===== src/rtl/mips_pkg.sv =====
// Shared MIPS core definitions: fetch FSM encoding, fault causes and the reset
// instruction value.
package mips_pkg;

  localparam logic [1:0] ST_IDLE  = 2'd0;
  localparam logic [1:0] ST_WAIT  = 2'd1;
  localparam logic [1:0] ST_DONE  = 2'd2;
  localparam logic [1:0] ST_FAULT = 2'd3;

  localparam logic [1:0] FC_NONE     = 2'b00;
  localparam logic [1:0] FC_MISALIGN = 2'b01;
  localparam logic [1:0] FC_TIMEOUT  = 2'b10;

  localparam logic [31:0] NOP_INSTR = 32'h0000_0000;

  function automatic logic word_aligned(input logic [31:0] addr);
    return addr[1:0] == 2'b00;
  endfunction

endpackage


===== src/rtl/instr_fetch_unit.sv =====
// Multicycle instruction fetch: one req/ready read per fetch_start, with
// misalignment and memory-timeout faults reported as one-cycle pulses.
module instr_fetch_unit
  import mips_pkg::*;
#(
  parameter int unsigned TIMEOUT = 15
) (
  input  logic        clk,
  input  logic        reset,
  input  logic        fetch_start,
  input  logic [31:0] pc_in,
  output logic        imem_req,
  output logic [31:0] imem_addr,
  input  logic        imem_ready,
  input  logic [31:0] imem_rdata,
  output logic [31:0] instr,
  output logic [31:0] pc_plus4,
  output logic        fetch_busy,
  output logic        fetch_done,
  output logic        fetch_fault,
  output logic [1:0]  fault_cause
);

  logic [1:0] state;
  logic [1:0] state_nx;
  logic [7:0] tmo_cnt;
  logic       tmo_expired;

  assign tmo_expired = (tmo_cnt == 8'(TIMEOUT - 1));

  always_comb begin
    state_nx = state;
    case (state)
      ST_IDLE:
        if (fetch_start) state_nx = word_aligned(pc_in) ? ST_WAIT : ST_FAULT;
      ST_WAIT:
        // ready takes priority over a timeout expiring in the same cycle
        if (imem_ready)       state_nx = ST_DONE;
        else if (tmo_expired) state_nx = ST_FAULT;
      ST_DONE:  state_nx = ST_IDLE;
      ST_FAULT: state_nx = ST_IDLE;
      default:  state_nx = ST_IDLE;
    endcase
  end

  // Status outputs are registered from the next-state value so they line up
  // with the state they describe.
  always_ff @(posedge clk) begin
    if (reset) begin
      state       <= ST_IDLE;
      tmo_cnt     <= '0;
      imem_req    <= 1'b0;
      imem_addr   <= '0;
      instr       <= NOP_INSTR;
      pc_plus4    <= 32'h0000_0004;
      fetch_busy  <= 1'b0;
      fetch_done  <= 1'b0;
      fetch_fault <= 1'b0;
      fault_cause <= FC_NONE;
    end else begin
      state       <= state_nx;
      imem_req    <= (state_nx == ST_WAIT);
      fetch_busy  <= (state_nx != ST_IDLE);
      fetch_done  <= (state_nx == ST_DONE);
      fetch_fault <= (state_nx == ST_FAULT);
      case (state)
        ST_IDLE:
          if (fetch_start) begin
            imem_addr   <= pc_in;
            tmo_cnt     <= '0;
            fault_cause <= word_aligned(pc_in) ? FC_NONE : FC_MISALIGN;
          end
        ST_WAIT:
          if (imem_ready) begin
            instr    <= imem_rdata;
            pc_plus4 <= imem_addr + 32'd4;
          end else if (tmo_expired) begin
            fault_cause <= FC_TIMEOUT;
          end else begin
            tmo_cnt <= tmo_cnt + 8'd1;
          end
        default: ;
      endcase
    end
  end

endmodule


===== config.mk =====
export PLATFORM = ihp-sg13g2
export DESIGN_NAME = instr_fetch_unit
export DESIGN_NICKNAME = d
export VERILOG_FILES = /design/src/rtl/mips_pkg.sv /design/src/rtl/instr_fetch_unit.sv
export SDC_FILE = /design/constraint.sdc
export NUM_CORES = 1
export LEC_CHECK = 0
export BUFFER_PORTS_ARGS = -buffer_cell sg13g2_buf_4
export CAP_MARGIN = 10
export CORE_MARGIN = 20
export CORE_UTILIZATION = 45
export DETAILED_ROUTE_END_ITERATION = 10
export PLACE_DENSITY = 0.74
export SKIP_LAST_GASP = 1
export SYNTH_ARGS = -nofsm -noshare
export SYNTH_HDL_FRONTEND = slang
export SYNTH_SLANG_ARGS = --single-unit
export TNS_END_PERCENT = 1

===== constraint.sdc =====
create_clock -name clk -period 1.3 [get_ports clk]
set_clock_uncertainty 0.15 [all_clocks]
set_input_delay 0.065 -clock clk [delete_from_list [all_inputs] [get_ports clk]]
set_output_delay 0.065 -clock clk [all_outputs]
set_load 0.02 [all_outputs]

==> results by group, run 1 <==
Synth
  • Synth area leader: dfrbpq_1
  • Register area share after synthesis: 57.1%
  • Ys Warns: 1
  • Top cell type's share of synthesized area: 57.1%
  • Avg Inst Size Synth: 16.8 sq um
  • Syn Inst Count: 571
  • Count of different cell masters after synthesis: 31
  • Largest cells by area after synthesis: dfrbpq_1, nand2_1, a21oi_1
  • Synthesized area: 9610 sq um
  • #FFs+latches synth: 112

Place
  • DP Area: 13300 sq um
  • Buffers on Ports: 169
  • Dpl cells: 897
  • Routability congestion estimate: 0.515
  • HPWL Detailed: 19.0 mm

Job
  • Max Cap Viol: 0

GRT
  • Number of global-route vias before repair: 5299
  • GRT Metal2 Usage: 27.0%
  • Largest net degree at the start of global routing: 17
  • Grt Metal3 use: 13.3%
  • Gr busiest metal: Metal2
  • Metal4 Use GR: 0.196%
  • Initial antenna violation count: 0
  • Overflow after GRT: 0
  • Overall global routing resource usage: 9.73%
  • First-pass GRT wire length: 37.8 mm

STA
  • Worst slew margin: 88.7%
  • Final period util: 105%
  • RSZ-0062 raised after global routing: true
  • Hold violation count in the final report: 0
  • F_max: 730 MHz
  • Hold Slack: 0.152 ns
  • Final setup margin: -0.0696 ns
  • Slew Viols, Final: 0
  • Final Setup Violations: 18
  • Max-fanout violation count: 1
  • Slew @ Worst Pin: 0.283 ns
  • Min Tclk post-route: 1.37 ns

Worst setup path
  • Crit Path Max Fanout: 3
  • CP endpoint kind: register
  • CP Class: register to register
  • Cell Chain, Critical Path: nand4_1 > nor4_2 > nand4_1 > mux2_1 > nor2_1
  • Critical path launch point type: register
  • Arr. time, crit path: 1.39 ns
  • Crit-path max cell delay: 0.23 ns
  • Slowest CP cell: nor4_2
  • WP data required: 1.32 ns
  • CP dominant cell by count: nand4_1

Power and ir drop
  • Clock power share: 33.4%
  • Pwr/cell area: 578 nW/um^2
  • Leak Pwr: 452 nW
  • Switching fraction of total power: 17.2%
  • Net switching power: 0.00152 W
  • Sequential Power Share: 55.6%
  • Comb power frac: 11.0%
  • Total Power: 0.00884 W
  • Int Pwr: 0.00732 W
  • Max VDD drop: 11.5 mV

Cells and area
  • Fill cells: 878
  • Layout Utilization: 75.0%
  • Share of cells above drive strength 1: 22.5%
  • # nets final: 1053
  • Area grow syn2layout: 59.2%
  • Final Non-Filler Cells: 998
  • Post-route cell area: 15300 sq um
  • N_diodes: 0

Run status
  • Status: complete, but fails checks
  • Failing checks: fanout limit, setup timing

Worst hold path
  • Hold crit path type: register to register

Floorplan
  • Full die area: 34700 sq um
  • Initial Utilization: 47.1%
  • Core Box Area: 20400 sq um
  • Rows: 37
  • Die Span X: 186 um
  • Number of tapcells: 0
  • Die Y: 186 um
  • I/O pin cnt: 170

CTS
  • Number of clock sinks: 112
  • CTS buffer count: 17
  • CTS HTree Levels: 4
  • CTS max path bufs: 2
  • Clk Latency, worst-skew pair: 0.30 ns
  • Clock slew at reported path FFs: 0.03 ns
  • Clock root buffer master: buf_8
  • CTS tree: done

Drt
  • WL Metal4: 856 um
  • Routed Antenna Nets: 0
  • DRT Pass-1 Iters: 5
  • Starting DRC count in detailed routing: 344
  • DR WL Metal3: 9.70 mm
  • Final WL: 25.0 mm
  • Wire length on Metal2: 14.4 mm
  • Number of remaining DRC errors: 0
  • Wire per inst: 25.0 um
  • DR vias/cell: 5.21
  • Routed vias: 5199
==> metrics by stage <==
stage                     setup TNS [ns]  worst slack, ns
after floorplan                    -1.41           -0.123
after global placement            -0.140          -0.0457
after detailed placement          -0.755           -0.105
after CTS                         -0.597          -0.0641
after global routing               -6.05           -0.182
final                             -0.478          -0.0696
==> logic make-up (layout without fill, tap and decap cells) <==
group | Yosys count | in the layout | synth area share (%)
AOI/OAI and AO/OA | 118 | 118 | 11.4
xor gates and xnor gates | 29 | 29 | 4.38
buffers and inverters | 45 | 361 | 4.00
DFF | 112 | 112 | 57.1
muxes | 1 | 1 | 0.189
other | 1 | 112 | 0.0755
and+or+nand+nor | 265 | 265 | 22.9
==> power by group through the flow <==
stage,clock network (W),registers (W),logic [W]
after floorplan,0,0.00504,0.000275
after global placement,0,0.00495,0.000812
after detailed placement,0,0.00496,0.000827
after CTS,0.00299,0.00492,0.000959
after global routing,0.00312,0.00493,0.00105
final,0.00296,0.00492,0.000970
==> metal layers <==
layer	share of wire [%]	up-vias
Metal5	0	-
Metal4	3.4	0
Metal3	39	137
Metal2	58	2328
Metal1	-	2734
==> layout by cell type (no fill, tap or decap) <==
master / instances
a22oi_1: 1
nand3_1: 19
buf_1: 78
nand2b_1: 4
nor3_2: 1
dfrbpq_1: 109
tiehi: 112
a21oi_1: 86
buf_8: 8
xor2_1: 22
buf_2: 14
nor4_1: 1
xnor2_1: 7
nor2_1: 29
nand2_1: 153
and2_1: 12
and4_1: 4
nand4_1: 12
nand3b_1: 4
mux2_1: 1
nor2b_1: 3
dfrbpq_2: 3
nor3_1: 11
buf_16: 16
dlygate4sd3_1: 67
or3_1: 2
inv_1: 3
or2_1: 2
o21ai_1: 26
and3_1: 3
a21oi_2: 5
nor4_2: 3
buf_4: 175
or4_1: 2
==> registers in the layout (all words and copies together), names as in the netlist <==
signal / flops
fetch_done: 1
imem_addr: 32
state: 2
fetch_fault: 1
tmo_cnt: 8
fault_cause: 2
instr: 32
imem_req: 1
fetch_busy: 1
pc_plus4: 32
==> worst max-delay path, delay by kind of cell, from the launching register on <==
family | cells | cell delay, ns
AND/OR/NAND/NOR | 4 | 0.71
flip-flops | 1 | 0.21
multiplexers | 1 | 0.18
==> synthesized netlist by cell type <==
library cell,n
nand4_1,12
buf_1,34
nor4_2,2
mux2_1,1
buf_8,3
buf_4,1
a22oi_1,1
or4_1,2
and3_1,3
or2_1,2
dfrbpq_1,112
nand3b_1,4
nor3_1,11
tiehi,1
nor2b_1,3
nand2_1,153
xor2_1,22
a21oi_1,86
nand3_1,19
nand2b_1,4
nor2_1,29
or3_1,2
and2_1,12
inv_1,3
buf_2,4
xnor2_1,7
and4_1,4
o21ai_1,26
a21oi_2,5
nor4_1,2
nor3_2,1
==> final timing paths <==
path / from / endpoint / slack (ns) / cells past startpoint
worst max-delay path: imem_addr[21] / pc_plus4[30] / -0.07 / 5
worst min register to register: pc_plus4[1] / pc_plus4[1] / 0.15 / 2
worst max register to register: imem_addr[21] / pc_plus4[30] / -0.07 / 5
worst min-delay path: pc_plus4[1] / pc_plus4[1] / 0.15 / 2
==> timing repair <==
| item | CTS | global route |
|---|---|---|
| cloned | 0 | 0 |
| pin swaps | 0 | 1 |
| setup buffers | 1 | 1 |
| hold buffers | 67 | 0 |
| setup endpoints to repair | 23 | 77 |
| hold endpoints to repair | 73 | 0 |
| resized for setup | 3 | 1 |
==> layout make-up <==
class / count / area (sq um) / area share (%)
sequential: 112 / 5490 / 35.9
timing repair buffer: 326 / 4380 / 28.6
multi-input combinational: 413 / 3750 / 24.5
clock buffer: 32 / 858 / 5.61
tie: 112 / 813 / 5.31
inverter: 3 / 16.3 / 0.107
Power figures use the tool's default switching activity.
==> run 2: changes to the inputs <==
- clock period: 1.3 -> 1.2 ns (I/O delays scaled with it)
==> results by group, run 2 (same netlist as run 1, synthesis figures left out) <==
Run status
  • Status: complete, but fails checks
  • Failing checks: fanout limit, setup timing

GRT
  • First-pass GRT wire length: 37.2 mm (-1.6%)
  • Initial antenna violation count: 0 (unchanged)
  • Largest net degree at the start of global routing: 17 (unchanged)
  • Overflow after GRT: 0 (unchanged)
  • Overall global routing resource usage: 9.47% (-0.26 points)
  • Number of global-route vias before repair: 5294 (-0.094%)

STA
  • RSZ-0062 raised after global routing: true
  • Final Setup Violations: 46 (+28)
  • Hold Slack: 0.0179 ns (-0.134 ns)
  • Max-fanout violation count: 1 (unchanged)
  • F_max: 752 MHz (+3.0%)
  • Slew @ Worst Pin: 0.240 ns (-0.0429 ns)
  • Final period util: 111% (+5.5 points)
  • Min Tclk post-route: 1.33 ns (-0.0398 ns)
  • Hold violation count in the final report: 0 (unchanged)
  • Worst slew margin: 90.4% (+1.7 points)
  • Slew Viols, Final: 0 (unchanged)
  • Final setup margin: -0.130 ns (-0.0602 ns)

Worst setup path
  • Critical path launch point type: register
  • Cell Chain, Critical Path: nand4_1 > buf_4 > nor4_2 > buf_4 > nand4_1 > xor2_1 > a21oi_1
  • Slowest CP cell: dfrbpq_1
  • CP Depth: 7 (+2)
  • Crit path max-delay family: simple AND/OR/NAND/NOR gates
  • Worst path bufs/invs: 2 (+2)
  • WP data required: 1.22 ns (-0.10 ns)
  • Crit Path Max Fanout: 8 (+5)
  • Worst r2r path cells: 7 (+2)
  • FF-to-FF End: pc_plus4[16]
  • Arr. time, crit path: 1.35 ns (-0.04 ns)
  • CP endpoint kind: register
  • Reg2reg setup slack: -0.13 ns (-0.06 ns)
  • Crit-path max cell delay: 0.18 ns (-0.05 ns)
  • R2r startpoint: imem_addr[5]
  • CP Class: register to register

Cells and area
  • Fill cells: 858 (-2.3%)
  • Commonest non-fill, non-tap cell in the layout: buf_4
  • N_diodes: 0 (unchanged)
  • Layout Utilization: 75.5% (+0.48 points)
  • # nets final: 1068 (+1.4%)
  • Top Registers: imem_addr x32, instr x32, pc_plus4 x32
  • Most frequent cells in the layout: buf_4, nand2_1, tiehi
  • Share of cells above drive strength 1: 22.4% (-0.14 points)
  • Area grow syn2layout: 60.3%

Drt
  • Final WL: 24.6 mm (-1.7%)
  • DRT Pass-1 Iters: 4 (-1)
  • Routed Antenna Nets: 0 (unchanged)
  • Number of remaining DRC errors: 0 (unchanged)
  • DR vias/cell: 5.13 (-1.5%)
  • Routed vias: 5196 (-0.058%)
  • Wire per inst: 24.3 um (-3.1%)
  • Starting DRC count in detailed routing: 296 (-14%)

CTS
  • Clock root buffer master: buf_8
  • CTS tree: done
  • Number of clock sinks: 112 (unchanged)
  • Clk Latency, worst-skew pair: 0.30 ns (about the same)
  • CTS max path bufs: 2 (unchanged)
  • CTS HTree Levels: 4 (unchanged)
  • Clock slew at reported path FFs: 0.03 ns (about the same)
  • Post-CTS Setup Inserts: 0 (-1)
  • CTS buffer count: 17 (unchanged)

Worst hold path
  • Worst Hold Launch: fetch_start
  • Hold crit path type: primary input to register
  • Worst hold stages: 5 (+3)
  • Worst Hold End: imem_addr[23]

Floorplan
  • Core Box Area: 20400 sq um (unchanged)
  • Full die area: 34700 sq um (unchanged)
  • Number of tapcells: 0 (unchanged)
  • Die Span X: 186 um (unchanged)
  • Die Y: 186 um (unchanged)
  • Initial Utilization: 47.1% (unchanged)
  • Rows: 37 (unchanged)
  • I/O pin cnt: 170 (unchanged)

Power and ir drop
  • Leak Pwr: 447 nW (-1.0%)
  • Clock power share: 33.4% (about the same)
  • Comb power frac: 11.0% (about the same)
  • Pwr/cell area: 622 nW/um^2 (+7.6%)
  • Switching fraction of total power: 17.1% (-0.060 points)
  • Max VDD drop: 8.83 mV (-23%)
  • Net switching power: 0.00164 W (+8.0%)
  • Sequential Power Share: 55.6% (about the same)
  • Int Pwr: 0.00794 W (+8.4%)

Place
  • Routability congestion estimate: 0.514 (-0.23%)
  • HPWL Detailed: 19.1 mm (+0.26%)
  • Buffers on Ports: 169 (unchanged)

Job
  • Max Cap Viol: 0 (unchanged)
==> run 2: final cells by class <==
| type | count | area, sq um | area share [%] |
|---|---|---|---|
| sequential | 112 | 5490 | 35.6 |
| timing repair buffer | 341 | 4480 | 29.1 |
| multi-input combinational | 413 | 3750 | 24.3 |
| clock buffer | 32 | 858 | 5.57 |
| tie | 112 | 813 | 5.28 |
| inverter | 3 | 16.3 | 0.106 |
==> run 2: stage by stage <==
stage	cell area, sq um	TNS (ns)	setup WS, ns	power [W]	std cells
final	15400	-2.35	-0.130	0.00958	1013
after global routing	15400	-9.67	-0.240	0.00987	1013
after CTS	15400	-2.35	-0.129	0.00962	1013
after detailed placement	13400	-1.87	-0.119	0.00627	913
after global placement	13400	-0.757	-0.0867	0.00625	913
after floorplan	10400	-3.44	-0.223	0.00576	682
==> run 2: what timing repair did <==
item                                   4_1_cts  5_1_grt
resized for setup                            1        0
hold buffers                                68        0
setup endpoints to repair                   43       94
endpoints found under the hold margin       79        0
pin swaps                                    1        0
==> run 2: worst register-to-register path: stages (launching register included) <==
cell and delay, ns:
dfrbpq_1 0.18, nand4_1 0.12, buf_4 0.11, nor4_2 0.13, buf_4 0.17, nand4_1 0.14, xor2_1 0.13, a21oi_1 0.08
==> run 2: power by group through the flow <==
stage	clock (W)	combinational, W	sequential, W
global placement	0	0.000887	0.00536
floorplan	0	0.000298	0.00546
CTS	0.00325	0.00105	0.00532
detailed placement	0	0.000901	0.00537
finish	0.00320	0.00106	0.00532
global route	0.00340	0.00114	0.00533
==> run 2: worst max path at each step <==
stage	from	to	slack, ns
final	imem_addr[5]	pc_plus4[16]	-0.13
after global routing	imem_addr[4]	pc_plus4[24]	-0.24
after floorplan	imem_addr[2]	pc_plus4[18]	-0.22
after detailed placement	imem_addr[9]	pc_plus4[29]	-0.12
after global placement	imem_addr[5]	pc_plus4[16]	-0.09
after CTS	imem_addr[4]	pc_plus4[16]	-0.13
==> run 2: routing by layer <==
metal	routed length, um	vias to the layer above	track usage (%)
Metal5	36	-	0
Metal4	708	4	0.196
Metal3	9620	101	13.2
Metal2	14200	2329	26.0
Metal1	-	2762	-
==> run 3: changes to the inputs <==
- CAP_MARGIN: 10 -> 20
- GPL_TIMING_DRIVEN: unset -> 0
==> results by group, run 3 (same netlist as run 1, synthesis figures left out) <==
Worst setup path
  • CP Class: register to register
  • Arr. time, crit path: 1.44 ns (+0.09 ns)
  • Crit Path Max Fanout: 8 (unchanged)
  • Critical path launch point type: register
  • WP data required: 1.23 ns (about the same)
  • CP endpoint kind: register

STA
  • RSZ-0062 raised after global routing: true
  • Slew @ Worst Pin: 0.389 ns (+0.149 ns)
  • Slew Viols, Final: 0 (unchanged)
  • Max-fanout violation count: 1 (unchanged)
  • Min Tclk post-route: 1.41 ns (+0.0776 ns)
  • Final period util: 117% (+6.5 points)
  • Setup TNS: -11.74 ns (-9.39 ns)
  • Hold Slack: -0.00207 ns (-0.0199 ns)
  • Worst slew margin: 84.5% (-6.0 points)
  • F_max: 710 MHz (-5.5%)
  • Final setup margin: -0.208 ns (-0.0776 ns)
  • Final Setup Violations: 92 (+100%)
  • Hold violation count in the final report: 1 (+1)

Worst hold path
  • Hold crit path type: primary input to register

Drt
  • DR vias/cell: 5.21 (+1.6%)
  • Routed vias: 5215 (+0.37%)
  • Routed Antenna Nets: 0 (unchanged)
  • Number of remaining DRC errors: 0 (unchanged)
  • Final WL: 25.4 mm (+3.3%)
  • DRT Pass-1 Iters: 4 (unchanged)
  • Starting DRC count in detailed routing: 307 (+3.7%)
  • Wire per inst: 25.4 um (+4.6%)

Floorplan
  • Rows: 37 (unchanged)
  • I/O pin cnt: 170 (unchanged)
  • Die Y: 186 um (unchanged)
  • Core Box Area: 20400 sq um (unchanged)
  • Full die area: 34700 sq um (unchanged)
  • Initial Utilization: 47.1% (unchanged)
  • Die Span X: 186 um (unchanged)
  • Number of tapcells: 0 (unchanged)

Place
  • DP Area: 13100 sq um (-2.4%)
  • HPWL Detailed: 19.3 mm (+1.4%)
  • Routability congestion estimate: 0.514 (about the same)
  • Buffers on Ports: 169 (unchanged)

CTS
  • Clock root buffer master: buf_8
  • CTS tree: done
  • CTS buffer count: 17 (unchanged)
  • Number of clock sinks: 112 (unchanged)
  • CTS max path bufs: 2 (unchanged)
  • Clk Latency, worst-skew pair: 0.30 ns (about the same)
  • CTS HTree Levels: 4 (unchanged)
  • Clock slew at reported path FFs: 0.03 ns (about the same)

Cells and area
  • Post-route cell area: 15400 sq um (+0.16%)
  • Area grow syn2layout: 60.5%
  • FF+latch area: 5500 sq um (+0.13%)
  • Share of cells above drive strength 1: 23.9% (+1.5 points)
  • Fill cells: 831 (-3.1%)
  • Multi-input logic area: 3760 sq um (+0.48%)
  • Top Registers: imem_addr x32, instr x32, pc_plus4 x32
  • # nets final: 1056 (-1.1%)
  • Most frequent cells in the layout: buf_4, nand2_1, tiehi
  • Layout Utilization: 75.6% (+0.12 points)
  • N_diodes: 0 (unchanged)
  • Commonest non-fill, non-tap cell in the layout: buf_4

GRT
  • First-pass GRT wire length: 38.6 mm (+3.7%)
  • Initial antenna violation count: 0 (unchanged)
  • Overall global routing resource usage: 9.87% (+0.40 points)
  • Overflow after GRT: 0 (unchanged)
  • Largest net degree at the start of global routing: 17 (unchanged)
  • Number of global-route vias before repair: 5422 (+2.4%)

Run status
  • Failing checks: hold timing, fanout limit, setup timing
  • Status: complete, but fails checks

Power and ir drop
  • Sequential Power Share: 55.8% (+0.2 points)
  • Comb power frac: 10.5% (-0.5 points)
  • Switching fraction of total power: 17.6% (+0.44 points)
  • Total Power: 0.00961 W (+0.27%)
  • Pwr/cell area: 622 nW/um^2 (+0.10%)
  • Net switching power: 0.00169 W (+2.8%)
  • Max VDD drop: 38.5 mV (+340%)
  • Int Pwr: 0.00792 W (-0.26%)
  • Leak Pwr: 453 nW (+1.4%)
  • Clock power share: 33.7% (+0.3 points)

Job
  • Max Cap Viol: 0 (unchanged)
-- run 3: changes by cell type in the layout (fill, tap and decap cells not counted), moves of 2 or more --
cell / before / now
buf_1: 90 / 74
buf_8: 6 / 9
dfrbpq_1: 109 / 105
dfrbpq_2: 3 / 7
nand2_1: 153 / 151
nand2_2: 0 / 2
-- run 3: worst paths after layout --
path,endpoint,cells past startpoint,from,slack (ns)
max,pc_plus4[11],9,imem_addr[5],-0.21
min,fetch_fault,4,imem_ready,-0.002
max reg2reg,pc_plus4[11],9,imem_addr[5],-0.21
min reg2reg,instr[4],2,instr[4],0.15
-- run 3: area by class of cell --
| type | count | area share, % |
|---|---|---|
| sequential | 112 | 35.6 |
| timing repair buffer | 289 | 26.9 |
| multi-input combinational | 413 | 24.4 |
| clock buffer | 32 | 5.56 |
| tie | 112 | 5.27 |
| buffer | 40 | 2.13 |
| inverter | 3 | 0.106 |
-- run 3: critical path: stages, from the launching register on --
cell	delay [ns]
dfrbpq_2	0.19
nand4_1	0.13
buf_4	0.11
nor4_2	0.10
buf_2	0.14
buf_8	0.09
buf_16	0.07
xnor2_1	0.11
o21ai_1	0.11
and2_1	0.10
-- run 3: per-layer routing --
metal   wire, um  track usage, %
Metal2     14100            26.2
Metal3     10400            14.3
Metal5         0               0
Metal4       902           0.379
-- run 3: timing repair --
| item | in CTS | in global routing |
|---|---|---|
| hold endpoints to repair | 80 | 0 |
| setup endpoints to repair | 100 | 107 |
| gates resized for setup | 35 | 10 |
| pin swaps | 7 | 7 |
| hold buffers | 68 | 0 |
| setup buffers | 14 | 6 |
-- run 3: power groups by stage --
stage | sequential (W) | clock [W] | combinational (W)
after CTS | 0.00536 | 0.00328 | 0.000992
after global placement | 0.00540 | 0 | 0.000786
after floorplan | 0.00546 | 0 | 0.000298
after detailed placement | 0.00540 | 0 | 0.000826
final | 0.00536 | 0.00324 | 0.00101
after global routing | 0.00537 | 0.00342 | 0.00109
-- run 3: metrics by stage --
step / setup WS, ns / std cells
floorplan: -0.223 / 682
global placement: -0.434 / 851
detailed placement: -0.664 / 883
CTS: -0.221 / 995
global route: -0.285 / 1001
finish: -0.208 / 1001
